File: src/rtl/sc_win_level_controller_if.sv
// Game-flow bus between the Frogger datapath and the win/level controller.
// The datapath side is the master (drives buttons and flags); the controller is the slave.
interface sc_win_level_controller_if #(
    parameter int unsigned LEVEL_WIDTH = 3
);
    logic                   SC_WINCTRL_start_InLow;
    logic                   SC_WINCTRL_win_InLow;
    logic                   SC_WINCTRL_hit_InLow;
    logic [LEVEL_WIDTH-1:0] SC_WINCTRL_level_OutBUS;
    logic [1:0]             SC_WINCTRL_lives_OutBUS;
    logic [2:0]             SC_WINCTRL_state_OutBUS;
    logic                   SC_WINCTRL_run_Out;
    logic                   SC_WINCTRL_frogRst_OutLow;
    logic                   SC_WINCTRL_levelUp_OutLow;

    modport master (
        output SC_WINCTRL_start_InLow,
        output SC_WINCTRL_win_InLow,
        output SC_WINCTRL_hit_InLow,
        input  SC_WINCTRL_level_OutBUS,
        input  SC_WINCTRL_lives_OutBUS,
        input  SC_WINCTRL_state_OutBUS,
        input  SC_WINCTRL_run_Out,
        input  SC_WINCTRL_frogRst_OutLow,
        input  SC_WINCTRL_levelUp_OutLow
    );

    modport slave (
        input  SC_WINCTRL_start_InLow,
        input  SC_WINCTRL_win_InLow,
        input  SC_WINCTRL_hit_InLow,
        output SC_WINCTRL_level_OutBUS,
        output SC_WINCTRL_lives_OutBUS,
        output SC_WINCTRL_state_OutBUS,
        output SC_WINCTRL_run_Out,
        output SC_WINCTRL_frogRst_OutLow,
        output SC_WINCTRL_levelUp_OutLow
    );
endinterface

File: src/rtl/sc_win_level_controller.sv
// Frogger game-flow sequencer: sequences levels, lives and the hold pauses that
// follow a win or a hit, and drives the movement enable and frog-return pulses.
module sc_win_level_controller #(
    parameter int unsigned LEVEL_WIDTH = 3,
    parameter int unsigned MAX_LEVEL   = 4,
    parameter int unsigned LIVES_INIT  = 3,
    parameter int unsigned HOLD_CYCLES = 25000000
) (
    input  logic                    SC_WINCTRL_CLOCK_50,
    input  logic                    SC_WINCTRL_RESET_InLow,
    sc_win_level_controller_if.slave bus
);

    localparam int unsigned TIMER_WIDTH = $clog2(HOLD_CYCLES);

    typedef enum logic [2:0] {
        IDLE      = 3'd0,
        PLAY      = 3'd1,
        WIN_HOLD  = 3'd2,
        LOSE_HOLD = 3'd3,
        GAME_OVER = 3'd4,
        CHAMPION  = 3'd5
    } state_t;

    state_t                 state;
    logic [LEVEL_WIDTH-1:0] level;
    logic [1:0]             lives;
    logic                   run;
    logic                   frog_rst_n;
    logic                   level_up_n;
    logic                   play_guard;
    logic                   start_q;
    logic [TIMER_WIDTH-1:0] hold_timer;

    logic start_event;
    logic hold_done;
    logic at_top_level;

    assign start_event  = start_q & ~bus.SC_WINCTRL_start_InLow;
    assign hold_done    = (hold_timer == TIMER_WIDTH'(HOLD_CYCLES - 1));
    assign at_top_level = (level == LEVEL_WIDTH'(MAX_LEVEL - 1));

    // Start button history: an event is a 1 -> 0 transition, so a held button fires once.
    always_ff @(posedge SC_WINCTRL_CLOCK_50 or negedge SC_WINCTRL_RESET_InLow) begin
        if (!SC_WINCTRL_RESET_InLow) begin
            start_q <= 1'b1;
        end else begin
            start_q <= bus.SC_WINCTRL_start_InLow;
        end
    end

    // Game-flow FSM with registered outputs; pulses default high and are lowered for one cycle.
    always_ff @(posedge SC_WINCTRL_CLOCK_50 or negedge SC_WINCTRL_RESET_InLow) begin
        if (!SC_WINCTRL_RESET_InLow) begin
            state      <= IDLE;
            level      <= '0;
            lives      <= 2'(LIVES_INIT);
            run        <= 1'b0;
            frog_rst_n <= 1'b1;
            level_up_n <= 1'b1;
            play_guard <= 1'b0;
            hold_timer <= '0;
        end else begin
            frog_rst_n <= 1'b1;
            level_up_n <= 1'b1;
            case (state)
                IDLE, GAME_OVER, CHAMPION: begin
                    run <= 1'b0;
                    if (start_event) begin
                        level      <= '0;
                        lives      <= 2'(LIVES_INIT);
                        state      <= PLAY;
                        run        <= 1'b1;
                        frog_rst_n <= 1'b0;
                        play_guard <= 1'b1;
                    end
                end
                PLAY: begin
                    if (play_guard) begin
                        play_guard <= 1'b0;
                    end else if (!bus.SC_WINCTRL_win_InLow) begin
                        state      <= WIN_HOLD;
                        run        <= 1'b0;
                        hold_timer <= '0;
                    end else if (!bus.SC_WINCTRL_hit_InLow) begin
                        state      <= LOSE_HOLD;
                        run        <= 1'b0;
                        hold_timer <= '0;
                        if (lives != 2'd0) begin
                            lives <= lives - 2'd1;
                        end
                    end
                end
                WIN_HOLD: begin
                    if (hold_done) begin
                        if (at_top_level) begin
                            state <= CHAMPION;
                        end else begin
                            level      <= level + LEVEL_WIDTH'(1);
                            level_up_n <= 1'b0;
                            state      <= PLAY;
                            run        <= 1'b1;
                            frog_rst_n <= 1'b0;
                            play_guard <= 1'b1;
                        end
                    end else begin
                        hold_timer <= hold_timer + TIMER_WIDTH'(1);
                    end
                end
                LOSE_HOLD: begin
                    if (hold_done) begin
                        if (lives == 2'd0) begin
                            state <= GAME_OVER;
                        end else begin
                            state      <= PLAY;
                            run        <= 1'b1;
                            frog_rst_n <= 1'b0;
                            play_guard <= 1'b1;
                        end
                    end else begin
                        hold_timer <= hold_timer + TIMER_WIDTH'(1);
                    end
                end
                default: begin
                    state <= IDLE;
                    run   <= 1'b0;
                end
            endcase
        end
    end

    assign bus.SC_WINCTRL_level_OutBUS   = level;
    assign bus.SC_WINCTRL_lives_OutBUS   = lives;
    assign bus.SC_WINCTRL_state_OutBUS   = state;
    assign bus.SC_WINCTRL_run_Out        = run;
    assign bus.SC_WINCTRL_frogRst_OutLow = frog_rst_n;
    assign bus.SC_WINCTRL_levelUp_OutLow = level_up_n;

endmodule
File: src/flat_wrapper.sv
// flat-port wrapper written by rule: the top's interface ports become plain ports
module sc_win_level_controller_flat 
#(
    parameter int unsigned LEVEL_WIDTH = 3,
    parameter int unsigned MAX_LEVEL   = 4,
    parameter int unsigned LIVES_INIT  = 3,
    parameter int unsigned HOLD_CYCLES = 25000000
)
  (SC_WINCTRL_CLOCK_50, SC_WINCTRL_RESET_InLow, bus_SC_WINCTRL_start_InLow, bus_SC_WINCTRL_win_InLow, bus_SC_WINCTRL_hit_InLow, bus_SC_WINCTRL_level_OutBUS, bus_SC_WINCTRL_lives_OutBUS, bus_SC_WINCTRL_state_OutBUS, bus_SC_WINCTRL_run_Out, bus_SC_WINCTRL_frogRst_OutLow, bus_SC_WINCTRL_levelUp_OutLow);
  sc_win_level_controller_if #(.LEVEL_WIDTH(LEVEL_WIDTH)) bus_i ();
  input  logic SC_WINCTRL_CLOCK_50;
  input  logic SC_WINCTRL_RESET_InLow;
  input wire logic [$bits(bus_i.SC_WINCTRL_start_InLow)-1:0] bus_SC_WINCTRL_start_InLow;
  input wire logic [$bits(bus_i.SC_WINCTRL_win_InLow)-1:0] bus_SC_WINCTRL_win_InLow;
  input wire logic [$bits(bus_i.SC_WINCTRL_hit_InLow)-1:0] bus_SC_WINCTRL_hit_InLow;
  output wire logic [$bits(bus_i.SC_WINCTRL_level_OutBUS)-1:0] bus_SC_WINCTRL_level_OutBUS;
  output wire logic [$bits(bus_i.SC_WINCTRL_lives_OutBUS)-1:0] bus_SC_WINCTRL_lives_OutBUS;
  output wire logic [$bits(bus_i.SC_WINCTRL_state_OutBUS)-1:0] bus_SC_WINCTRL_state_OutBUS;
  output wire logic [$bits(bus_i.SC_WINCTRL_run_Out)-1:0] bus_SC_WINCTRL_run_Out;
  output wire logic [$bits(bus_i.SC_WINCTRL_frogRst_OutLow)-1:0] bus_SC_WINCTRL_frogRst_OutLow;
  output wire logic [$bits(bus_i.SC_WINCTRL_levelUp_OutLow)-1:0] bus_SC_WINCTRL_levelUp_OutLow;
  assign bus_i.SC_WINCTRL_start_InLow = bus_SC_WINCTRL_start_InLow;
  assign bus_i.SC_WINCTRL_win_InLow = bus_SC_WINCTRL_win_InLow;
  assign bus_i.SC_WINCTRL_hit_InLow = bus_SC_WINCTRL_hit_InLow;
  assign bus_SC_WINCTRL_level_OutBUS = bus_i.SC_WINCTRL_level_OutBUS;
  assign bus_SC_WINCTRL_lives_OutBUS = bus_i.SC_WINCTRL_lives_OutBUS;
  assign bus_SC_WINCTRL_state_OutBUS = bus_i.SC_WINCTRL_state_OutBUS;
  assign bus_SC_WINCTRL_run_Out = bus_i.SC_WINCTRL_run_Out;
  assign bus_SC_WINCTRL_frogRst_OutLow = bus_i.SC_WINCTRL_frogRst_OutLow;
  assign bus_SC_WINCTRL_levelUp_OutLow = bus_i.SC_WINCTRL_levelUp_OutLow;
  sc_win_level_controller #(.LEVEL_WIDTH(LEVEL_WIDTH), .MAX_LEVEL(MAX_LEVEL), .LIVES_INIT(LIVES_INIT), .HOLD_CYCLES(HOLD_CYCLES)) u_core (.SC_WINCTRL_CLOCK_50(SC_WINCTRL_CLOCK_50), .SC_WINCTRL_RESET_InLow(SC_WINCTRL_RESET_InLow), .bus(bus_i));
endmodule
File: config.mk
export PLATFORM = ihp-sg13g2
export DESIGN_NAME = sc_win_level_controller_flat
export DESIGN_NICKNAME = d
export VERILOG_FILES = /design/src/rtl/sc_win_level_controller_if.sv /design/src/rtl/sc_win_level_controller.sv /design/src/flat_wrapper.sv
export SDC_FILE = /design/constraint.sdc
export NUM_CORES = 1
export LEC_CHECK = 0
export BUFFER_PORTS_ARGS = -buffer_cell sg13g2_buf_2
export CAP_MARGIN = 10
export CORE_MARGIN = 20
export CORE_UTILIZATION = 60
export CTS_CLUSTER_DIAMETER = 80
export CTS_CLUSTER_SIZE = 5
export DETAILED_ROUTE_END_ITERATION = 10
export PLACE_DENSITY_LB_ADDON = 0.05
export SLEW_MARGIN = 20
export SYNTH_ARGS = -nofsm -noshare
export SYNTH_HDL_FRONTEND = slang
export SYNTH_SLANG_ARGS = --single-unit
File: constraint.sdc
create_clock -name SC_WINCTRL_CLOCK_50 -period 3 [get_ports SC_WINCTRL_CLOCK_50]
set_input_delay 0.15 -clock SC_WINCTRL_CLOCK_50 [delete_from_list [all_inputs] [get_ports SC_WINCTRL_CLOCK_50]]
set_output_delay 0.15 -clock SC_WINCTRL_CLOCK_50 [all_outputs]
set_load 0.02 [all_outputs]
# --- After elaboration in Yosys (flattened, before gate mapping) ---
# Cells that the tools add are included.
word_totals:
  reg_bits: 38
  in_bits: 5
  out_inout_bits: 11
  elab_cells: 89
op_classes:
  addsub: 3
  eq_ne: 18
  n_mux: 42
  bitwise: 2
  reduce_logical: 15
op_table:
  columns: ["operator", "n"]
  rows:
  - ["2-to-1 mux 25 bit", 4]
  - ["case mux 25 bit (2 select lines)", 1]
  - ["2-to-1 mux 3 bit", 11]
  - ["adder 25 x 1 -> 25 bit, second input constant", 1]
  - ["equality test 25 bit, second input constant", 1]
  - ["AND reduction 6 bit", 3]
  - ["2-to-1 mux 1 bit", 15]
  - ["inequality test 2 bit, second input constant", 6]
  - ["case mux 3 bit (4 select lines)", 1]
  - ["2-to-1 mux 2 bit", 5]
  - ["equality test 3 x 2 -> 1 bit, second input constant", 3]
  - ["inequality test 2 x 1 -> 1 bit, second input constant", 4]
  - ["case mux 1 bit (4 select lines)", 2]
  - ["AND reduction 4 bit", 2]
  - ["nonzero test 2 bit", 4]
  - ["equality test 3 bit, second input constant", 2]
  - ["case mux 3 bit (2 select lines)", 1]
  - ["AND reduction 5 bit", 1]
  - ["case mux 2 bit (2 select lines)", 1]
  - ["nonzero test 4 bit", 1]
  - ["adder 3 x 1 -> 3 bit, second input constant", 1]
  - ["equality test 3 x 1 -> 1 bit, second input constant", 1]
  - ["logical NOT 3 bit", 1]
  - ["inequality test 3 bit, second input constant", 1]
  - ["7 further kinds", 7]

# --- Logic depth before layout (Yosys ltp) ---
# Gate-level depths: netlist of the first run.
logic_depth:
  depth_word: 6
  ltp_mapped: 8
  depth_no_buf: 5

# --- Worst setup path before layout of the first run ---
# Ideal clock, no wire load.
synth_timing:
  path_kind: "reg-to-reg"
  from: "register u_core.hold_timer[18]"
  to: "register u_core.hold_timer[20]"
  setup_ps: 116
  t_arrival_ps: 1152
  required_ps: 2884
  slack_ps: 1733
  stages_incl_launch_ff: 7
  path_buffers: 1
  synth_period_minus_slack_ps: 1267
  cell_sequence: "dfrbpq_1 nand3_1 nor4_2 nand3_1 buf_4 a221oi_1 or3_1"
synth_via:
  elab_chain_cells: 3
  elab_cells_between_ends: 6
  cone_classes: "add/sub (1); eq/ne (2); mux (2); reduce/logical (1)"
synth_lines:
  columns: ["element", "line_no", "source"]
  rows:
  - ["start: declaration", "sc_win_level_controller.sv:33", "logic [TIMER_WIDTH-1:0] hold_timer;"]
  - ["start signal: assignment", "sc_win_level_controller.sv:107", "hold_timer <= hold_timer + TIMER_WIDTH'(1);"]
  - ["start signal: assignment", "sc_win_level_controller.sv:121", "hold_timer <= hold_timer + TIMER_WIDTH'(1);"]
  - ["adder 25 x 1 -> 25 bit / equality test 25 bit (equally long branches)", "sc_win_level_controller.sv:107, sc_win_level_controller.sv:121, sc_win_level_controller.sv:40", null]
  - ["2-to-1 mux 25 bit / inequality test 2 bit (equally long branches)", null, null]
  - ["case mux 25 bit (2 select lines) / AND reduction 4 bit (equally long branches)", null, null]
# Parallel ways exist; a longest one is shown, timed or not. The select of a mux whose other input is x is not followed.
# A chain may end at the register's enable or synchronous reset.

# --- Worst setup path after layout of the first run ---
layout_timing:
  from: "register u_core.hold_timer[0]"
  to: "register u_core.hold_timer[4]"
# The elaborated chain is that of the path after synthesis.

==> impl_metrics.tcl, run 1 <==
set metrics [dict create \
    drc 0 \
    clock_sinks 38 \
    via_count 1982 \
    report.final.setup_viol 0 \
    path_clk_slew_ps 40 \
    holdPathStages 2 \
    yosys.area.top_type "dfrbpq_1" \
    first_pass_iters 4 \
    rsz0062_at_grt "no" \
    maxSlewViolCount 0 \
    synth.avg_cell_area_um2 15.53 \
    drive_above_1_share_pct 10.93 \
    dpl-instance-area_mm2 0.004336 \
    synthTopCellsByArea "dfrbpq_1 (45%), o21ai_1 (5.2%), nand4_1 (4.4%), nand3_1 (4.1%), mux2_1 (3.9%)" \
    drv_fanout 0 \
    dr_wl_metal3_um 3368 \
    cp-startpoint "u_core.hold_timer[0]" \
    min_period_over_period_pct 54.61 \
    worstPathArrival_ps 1750 \
    cts_buffers 9 \
    synth_top_area_share_pct 44.57 \
    r2r_start "u_core.hold_timer[0]" \
    grt_max_degree 9 \
    taps 0 \
    nNetsFinal 307 \
    reg2reg_to "u_core.hold_timer[4]" \
    synthCells 269 \
    start_util_pct 63.36 \
    finalSetupTns_ps 0 \
    drt-total-wl_um 7004 \
    wl_per_cell_um 23.19 \
    place_congestion 0.4985 \
    antenna_found_initial 0 \
    p_leak_uw 0.1535 \
    num_rows 21 \
    die_h_um 123.4 \
    metal2Wirelength_um 3484 \
    die-area_mm2 0.01524 \
    io_buffers 15 \
    dr_wl_metal4_um 151 \
    ctsHoldBuffers 0 \
    hpwlAfterDp_um 5447 \
    cts_root_buf "buf_4" \
    cts_setup_buffers 0 \
    hold_viol 0 \
    cts_resized 0 \
    grt_pass1_wl_um 11760 \
    htreeDepth 3 \
    die_x_um 123.4 \
    drt-initial-drc-count 57 \
    clock_latency_ps 230 \
    ys_ff_latch 38 \
    syn2layout_area_growth_pct 7.211 \
    worst_pin_slew_ps 476.0 \
    skew_ps 6.936 \
    status "finished, final reports clean" \
    fin_crit_ps 1638 \
    grt_pass1_vias 1996 \
    relSlewSlack_pct 81.02 \
    syn_area_mm2 0.004177 \
    coreArea_mm2 0.006592 \
    final_common_cell "dfrbpq_1" \
    grt_util_all_layers_pct 6.692 \
    r2r_cells 7 \
    holdPathEnd "u_core.start_q" \
    ir_drop_v 0.004447 \
    cp-start-kind "register" \
    stdcell_area_mm2 0.004478 \
    yosysSeqAreaShare_pct 44.57 \
    r2r_slack_ps 1360 \
    layout_common_cells "dfrbpq_1 (38), inv_1 (24), o21ai_1 (24), nor2_1 (21), buf_1 (21)" \
    clockBufferDepth 2 \
    hp-start "bus_SC_WINCTRL_start_InLow" \
    crit_fanout 8 \
    drtAntennaViolNets 0 \
    dpl.cell_count 291 \
    grt-ovfl-total 0 \
    cp-end-kind "register" \
    syn-num-nets 274 \
    path_class "reg -> reg" \
    antenna_cells 0 \
    ios 16 \
    cts_tree "built" \
    fin_cells 302 \
    vias_per_cell 6.563 \
    fmax_mhz 610.4 \
    final_core_util_pct 67.93 \
    synth_warnings 1 \
    max_cap_viol_count 0 \
    cp.required_ps 3110 \
    ys_types 33 \
    p_per_area_mw_per_mm2 369.8 \
    total_power_uw 1656 \
    holdCritPathClass "in -> reg" \
]
==> power breakdown <==
group	total, uW	switching, uW	internal, uW
Combinational	474	280	193
Sequential	958	83.8	874
Clock	224	112	112
==> sequential cells by signal (all words and copies together), names as in the netlist <==
| name | count |
|---|---|
| u_core.bus.SC_WINCTRL_frogRst_OutLow | 1 |
| u_core.bus.SC_WINCTRL_levelUp_OutLow | 1 |
| u_core.bus.SC_WINCTRL_level_OutBUS | 3 |
| u_core.bus.SC_WINCTRL_lives_OutBUS | 2 |
| u_core.bus.SC_WINCTRL_run_Out | 1 |
| u_core.bus.SC_WINCTRL_state_OutBUS | 3 |
| u_core.hold_timer | 25 |
| u_core.play_guard | 1 |
| u_core.start_q | 1 |
==> metrics by stage <==
| step | worst slack, ps | hold WS (ps) |
|---|---|---|
| 3_5_place_dp | 1371 | 275.8 |
| 6_report | 1362 | 40.03 |
| 3_3_place_gp | 1390 | 274.7 |
| 5_1_grt | 1205 | 28.33 |
| 2_1_floorplan | 1733 | 200.8 |
| 4_1_cts | 1367 | 34.66 |
==> worst max path at each step <==
stage                                  endpoint  slack, ps  depth (start not counted)
after floorplan           u_core.hold_timer[20]       1730                          6
after global placement     u_core.hold_timer[4]       1390                          7
after detailed placement   u_core.hold_timer[3]       1370                          7
after CTS                  u_core.hold_timer[3]       1370                          7
after global routing       u_core.hold_timer[3]       1210                          7
final                      u_core.hold_timer[4]       1360                          7
==> area by class of cell <==
cell class,instances,area (um^2)
Timing Repair Buffer,36,288.5
Clock inverter,2,10.89
Multi-Input combinational cell,195,2067
Fill cell,328,2114
Clock buffer,9,130.6
Inverter,22,119.8
Sequential cell,38,1862
==> Yosys cell counts <==
library cell,n
nor2_1,21
or4_1,5
and2_2,1
xnor2_1,2
a21o_1,8
nor2b_1,10
nand3_1,19
nor4_1,1
a21oi_1,16
nand4_1,17
nor2_2,1
or3_1,10
buf_1,5
buf_4,2
mux2_1,9
inv_1,22
and3_2,3
nor3_1,3
a221oi_1,7
nor4_2,2
nand2b_1,3
buf_2,7
or2_1,1
nand3b_1,2
and3_1,4
or4_2,1
dfrbpq_1,38
and4_1,4
a22oi_1,3
a21oi_2,1
nand2_1,12
o21ai_1,24
and2_1,5
==> logic make-up (layout without fill, tap and decap cells) <==
kind of cell	count (synthesis)	count (layout)	share of synthesized area, %
compound gates	59	59	14.68
buf+inv	36	69	5.952
xor+xnor	2	2	0.6951
mux	9	9	3.910
simple gates	125	125	30.19
flops	38	38	44.57
==> worst max-delay path, stage by stage (launching register included) <==
cell      delay [ps]
dfrbpq_1         230
nand3_1          180
nor2_1           290
nand3_1          300
buf_1            170
buf_1            130
nand4_1           80
mux2_1           160
==> per-layer routing <==
| layer | GRT usage [%] | up-vias | part of all wire [%] |
|---|---|---|---|
| Metal1 | - | 1068 | - |
| Metal2 | 16.24 | 882 | 50 |
| Metal3 | 11.13 | 32 | 48 |
| Metal4 | 0 | 0 | 2.2 |
| Metal5 | 0 | - | 0 |
Power figures use the tool's default switching activity.
==> run 2: changes to the inputs <==
==> constraint.sdc (replaced) <==
create_clock -name SC_WINCTRL_CLOCK_50 -period 1.66 [get_ports SC_WINCTRL_CLOCK_50]
set_input_delay 0.083 -clock SC_WINCTRL_CLOCK_50 [delete_from_list [all_inputs] [get_ports SC_WINCTRL_CLOCK_50]]
set_output_delay 0.083 -clock SC_WINCTRL_CLOCK_50 [all_outputs]
set_load 0.02 [all_outputs]
==> impl_metrics.tcl, run 2 (synthesis results as in run 1) <==
set metrics [dict create \
    p_int_uw 2130 \
    num_rows 21 \
    fin_cells 306 \
    fin_crit_ps 1448 \
    switchingPower_uw 884.7 \
    p_per_area_mw_per_mm2 667.6 \
    drt-total-wl_um 7206 \
    p_seq_share_pct 57.8 \
    cts_root_buf "buf_4" \
    p_leak_uw 0.1483 \
    path_common_cell "nand4_1" \
    multi_input_area_mm2 0.002067 \
    r2r_start "u_core.hold_timer[7]" \
    vias_per_cell 6.663 \
    top_usage_layer "Metal2" \
    grt_util_metal2_pct 16.51 \
    path_class "reg -> reg" \
    switching_share_pct 29.35 \
    worstPathArrival_ps 1560 \
    ir_drop_v 0.005226 \
    clock_sinks 38 \
    drc 0 \
    die_x_um 123.4 \
    grt_pass1_vias 1971 \
    holdCritPathClass "in -> async" \
    via_count 2039 \
    taps 0 \
    largest_reg_flops 25 \
    largest-register "u_core.hold_timer" \
    layout_common_cells "dfrbpq_1 (38), inv_1 (24), o21ai_1 (24), buf_1 (24), nor2_1 (21)" \
    worst_pin_slew_ps 303.0 \
    htreeDepth 3 \
    grt_util_all_layers_pct 6.665 \
    die-area_mm2 0.01524 \
    relSlewSlack_pct 87.92 \
    io_buffers 15 \
    rsz0062_at_grt "no" \
    start_util_pct 63.36 \
    maxSlewViolCount 0 \
    drt-initial-drc-count 85 \
    final_common_cell "dfrbpq_1" \
    dpl-instance-area_mm2 0.004358 \
    cp-start-kind "register" \
    clockBufferDepth 2 \
    clockPowerShare_pct 13.4 \
    grt_pass1_wl_um 11640 \
    r2r_cells 5 \
    status "finished, final reports clean" \
    slowest_delay_ps 320 \
    cp.required_ps 1770 \
    max_cap_viol_count 0 \
    hold_viol 0 \
    fmax_mhz 690.6 \
    antenna_cells 0 \
    place_congestion 0.5036 \
    crit_path_top_delay_cell "nor4_2" \
    path_buf_inv 0 \
    grt-ovfl-total 0 \
    stdcell_area_mm2 0.004516 \
    finalSetupTns_ps 0 \
    path_clk_slew_ps 40 \
    grt_max_degree 9 \
    first_pass_iters 4 \
    drv_fanout 0 \
    syn2layout_area_growth_pct 8.123 \
    antenna_found_initial 0 \
    path_cells "nand4_1 > nor4_2 > nand4_1 > and4_1 > or3_1" \
    wl_per_cell_um 23.55 \
    drive_above_1_share_pct 10.78 \
    cts_tree "built" \
    min_period_over_period_pct 87.23 \
    crit_family "simple AND/OR/NAND/NOR gates" \
    drtAntennaViolNets 0 \
    grt_use_metal4_pct 0 \
    ios 16 \
    r2r_slack_ps 210 \
    clock_latency_ps 220 \
    skew_ps 4.101 \
    report.final.setup_viol 0 \
    dpl.cell_count 294 \
    nNetsFinal 311 \
    cp-end-kind "register" \
    reg2reg_to "u_core.hold_timer[20]" \
    regArea_mm2 0.001862 \
    die_h_um 123.4 \
    coreArea_mm2 0.006592 \
    use_metal3_pct 10.83 \
    crit_fanout 7 \
    combPwrFrac_pct 28.8 \
    fillers 333 \
    hpwlAfterDp_um 5438 \
    cts_buffers 9 \
    cts_setup_buffers 0 \
]
run 2: cell types whose count changed in the layout (fill, tap and decap cells not counted), sizes merged:
cell         before  now
dlygate4sd3       0    1
buf              45   48
run 2: final cells by class:
type                    count  share of cell area [%]
inverters                  22                   2.652
multi-input cells         195                   45.76
flip-flops and latches     38                   41.22
repair buffers             40                   7.232
clock inverters             2                  0.2411
clock buffers               9                   2.893
run 2: how the worst max path moves through the flow:
| stage | start | end | slack (ps) | cells after the start |
|---|---|---|---|---|
| after floorplan | u_core.hold_timer[18] | u_core.hold_timer[20] | 390 | 6 |
| after global placement | u_core.hold_timer[7] | u_core.hold_timer[20] | 290 | 5 |
| after detailed placement | u_core.hold_timer[7] | u_core.hold_timer[20] | 250 | 5 |
| after CTS | u_core.hold_timer[7] | u_core.hold_timer[20] | 240 | 5 |
| after global routing | u_core.hold_timer[18] | u_core.bus.SC_WINCTRL_run_Out | 130 | 6 |
| final | u_core.hold_timer[7] | u_core.hold_timer[20] | 210 | 5 |
run 2: what timing repair did:
item                                   4_1_cts  5_1_grt
endpoints found under the hold margin        1        0
resized for setup                            0        0
hold buffers                                 1        0
run 2: worst reg2reg max path, delay by kind of cell, from the launching register on:
| family | cells | stage delay, ps |
|---|---|---|
| flops | 1 | 250 |
| simple gates | 5 | 1080 |
run 2: metal layers:
metal / wire length, um / up-vias / part of all wire, %
Metal2: 3706 / 922 / 51
Metal3: 3328 / 34 / 46
Metal5: 33 / - / 0.46
Metal1: - / 1079 / -
Metal4: 138 / 4 / 1.9
run 2: power groups by stage:
stage / registers, uW / logic (uW) / clock network (uW)
finish: 1740 / 869 / 404
global route: 1770 / 958 / 450
CTS: 1740 / 865 / 416
detailed placement: 1750 / 858 / 0
global placement: 1740 / 844 / 0
floorplan: 1730 / 618 / 0
run 2: per-stage QoR:
step                setup WS [ps]  hold slack, ps  util [%]  power [uW]
floorplan                   392.7           133.8         -        2349
global placement            286.8           206.9     66.12        2588
detailed placement          249.9           209.4     66.12        2613
CTS                         239.6           52.29     68.51        3019
global route                132.9           43.90     68.51        3175
finish                      212.0           57.39     68.51        3015
==> run 3: changes to the inputs <==
--- a/config.mk
+++ b/config.mk
@@ -7,12 +7,14 @@
 export LEC_CHECK = 0
 export BUFFER_PORTS_ARGS = -buffer_cell sg13g2_buf_2
 export CAP_MARGIN = 10
+export CORE_ASPECT_RATIO = 1.1
 export CORE_MARGIN = 20
 export CORE_UTILIZATION = 60
 export CTS_CLUSTER_DIAMETER = 80
 export CTS_CLUSTER_SIZE = 5
 export DETAILED_ROUTE_END_ITERATION = 10
-export PLACE_DENSITY_LB_ADDON = 0.05
+export HOLD_SLACK_MARGIN = 0.1
+export PLACE_DENSITY_LB_ADDON = 0.3
 export SLEW_MARGIN = 20
 export SYNTH_ARGS = -nofsm -noshare
 export SYNTH_HDL_FRONTEND = slang
==> impl_metrics.tcl, run 3 (synthesis results as in run 1) <==
set metrics [dict create \
    cts_resized 0 \
    p_leak_uw 0.1438 \
    io_buffers 15 \
    metal2Wirelength_um 3953 \
    worstPathArrival_ps 1630 \
    grt_pass1_vias 2039 \
    grt_pass1_wl_um 12070 \
    grt_max_degree 9 \
    drt-total-wl_um 7408 \
    holdCritPathClass "in -> reg" \
    fillers 312 \
    die_h_um 127.5 \
    syn2layout_area_growth_pct 10.90 \
    clockBufferDepth 2 \
    drv_fanout 0 \
    final_common_cell "dfrbpq_1" \
    dpl.cell_count 300 \
    drt-initial-drc-count 111 \
    max_cap_viol_count 0 \
    path_clk_slew_ps 40 \
    die-area_mm2 0.01524 \
    place_congestion 0.4843 \
    r2r_slack_ps 130 \
    cts_tree "built" \
    vias_per_cell 6.733 \
    crit_fanout 8 \
    regArea_mm2 0.001862 \
    nNetsFinal 323 \
    via_count 2141 \
    clock_latency_ps 220 \
    fmax_mhz 652.6 \
    num_rows 22 \
    largest_reg_flops 25 \
    fin_crit_ps 1532 \
    cp-start-kind "register" \
    finalSetupTns_ps 0 \
    skew_ps 4.248 \
    min_period_over_period_pct 92.31 \
    wl_per_cell_um 23.30 \
    coreArea_mm2 0.006586 \
    cts_buffers 9 \
    relSlewSlack_pct 79.73 \
    grt_util_all_layers_pct 7.119 \
    start_util_pct 63.42 \
    cp.required_ps 1760 \
    layout_common_cells "dfrbpq_1 (38), buf_1 (32), inv_1 (24), o21ai_1 (24), nor2_1 (21)" \
    ir_drop_v 0.005698 \
    drive_above_1_share_pct 10.69 \
    antenna_cells 0 \
    cts_root_buf "buf_4" \
    ios 16 \
    antenna_found_initial 0 \
    htreeDepth 3 \
    cp-end-kind "register" \
    taps 0 \
    hold_viol 0 \
    drtAntennaViolNets 0 \
    worst_pin_slew_ps 508.2 \
    fin_cells 318 \
    rsz0062_at_grt "no" \
    multi_input_area_mm2 0.002067 \
    dr_wl_metal3_um 3201 \
    path_class "reg -> reg" \
    total_power_uw 3024 \
    report.final.setup_viol 0 \
    largest-register "u_core.hold_timer" \
    drc 0 \
    fin_ws_ps 127.7 \
    dr_wl_metal4_um 253 \
    status "finished, final reports clean" \
    grt-ovfl-total 0 \
    p_per_area_mw_per_mm2 652.9 \
    maxSlewViolCount 0 \
    die_x_um 119.6 \
    preCtsSetupSlack_ps 153.0 \
    hpwlAfterDp_um 5545 \
    final_core_util_pct 70.33 \
    first_pass_iters 4 \
    clock_sinks 38 \
]
run 3: changes by cell type in the layout (fill, tap and decap cells not counted):
cell           before  now
buf_2              15   16
dlygate4sd3_1       1    4
buf_1              24   32
run 3: power by group:
part / internal [uW] / switching [uW]
combinational: 364 / 520
sequential: 1580 / 154
clock: 202 / 204
run 3: timing repair:
item | in CTS | in global routing
setup endpoints to repair | 0 | 1
setup buffers | 0 | 3
hold buffers | 4 | 0
endpoints found under the hold margin | 4 | 0
run 3: worst paths after layout:
kind / startpoint / to / cells after the start
max in group asynchronous: SC_WINCTRL_RESET_InLow / u_core.hold_timer[17] / 4
setup reg to reg: u_core.hold_timer[18] / u_core.hold_timer[19] / 7
setup / recovery: u_core.hold_timer[18] / u_core.hold_timer[19] / 7
hold reg to reg: u_core.bus.SC_WINCTRL_run_Out / u_core.bus.SC_WINCTRL_run_Out / 2
min in group asynchronous: SC_WINCTRL_RESET_InLow / u_core.hold_timer[3] / 2
hold / removal: bus_SC_WINCTRL_hit_InLow / u_core.bus.SC_WINCTRL_lives_OutBUS[1] / 5
run 3: worst max-delay path, cell delays in order (launching register included):
cell and delay, ps:
dfrbpq_1 240, nand3_1 180, nor4_2 280, nand3_1 240
buf_1 190, buf_1 120, nand4_1 60, nand3_1 90
run 3: final cells by class:
cell class / count / share of cell area [%]
clock inverters: 2 / 0.2350
repair buffers: 52 / 9.557
flip-flops and latches: 38 / 40.19
inverters: 22 / 2.585
clock buffers: 9 / 2.820
multi-input cells: 195 / 44.61
run 3: stage by stage:
step | hold slack, ps | area [um^2]
after CTS | 234.5 | 4610
final | 248.5 | 4632
after detailed placement | 218.2 | 4404
after global placement | 215.3 | 4404
after floorplan | 133.8 | 4177
after global routing | 250.9 | 4632
run 3: metal layers:
metal,up-vias,global-route usage (%),share of wire (%)
Metal4,0,0,3.4
Metal5,-,0,0
Metal3,53,10.60,43
Metal2,982,19.00,53
Metal1,1106,-,-
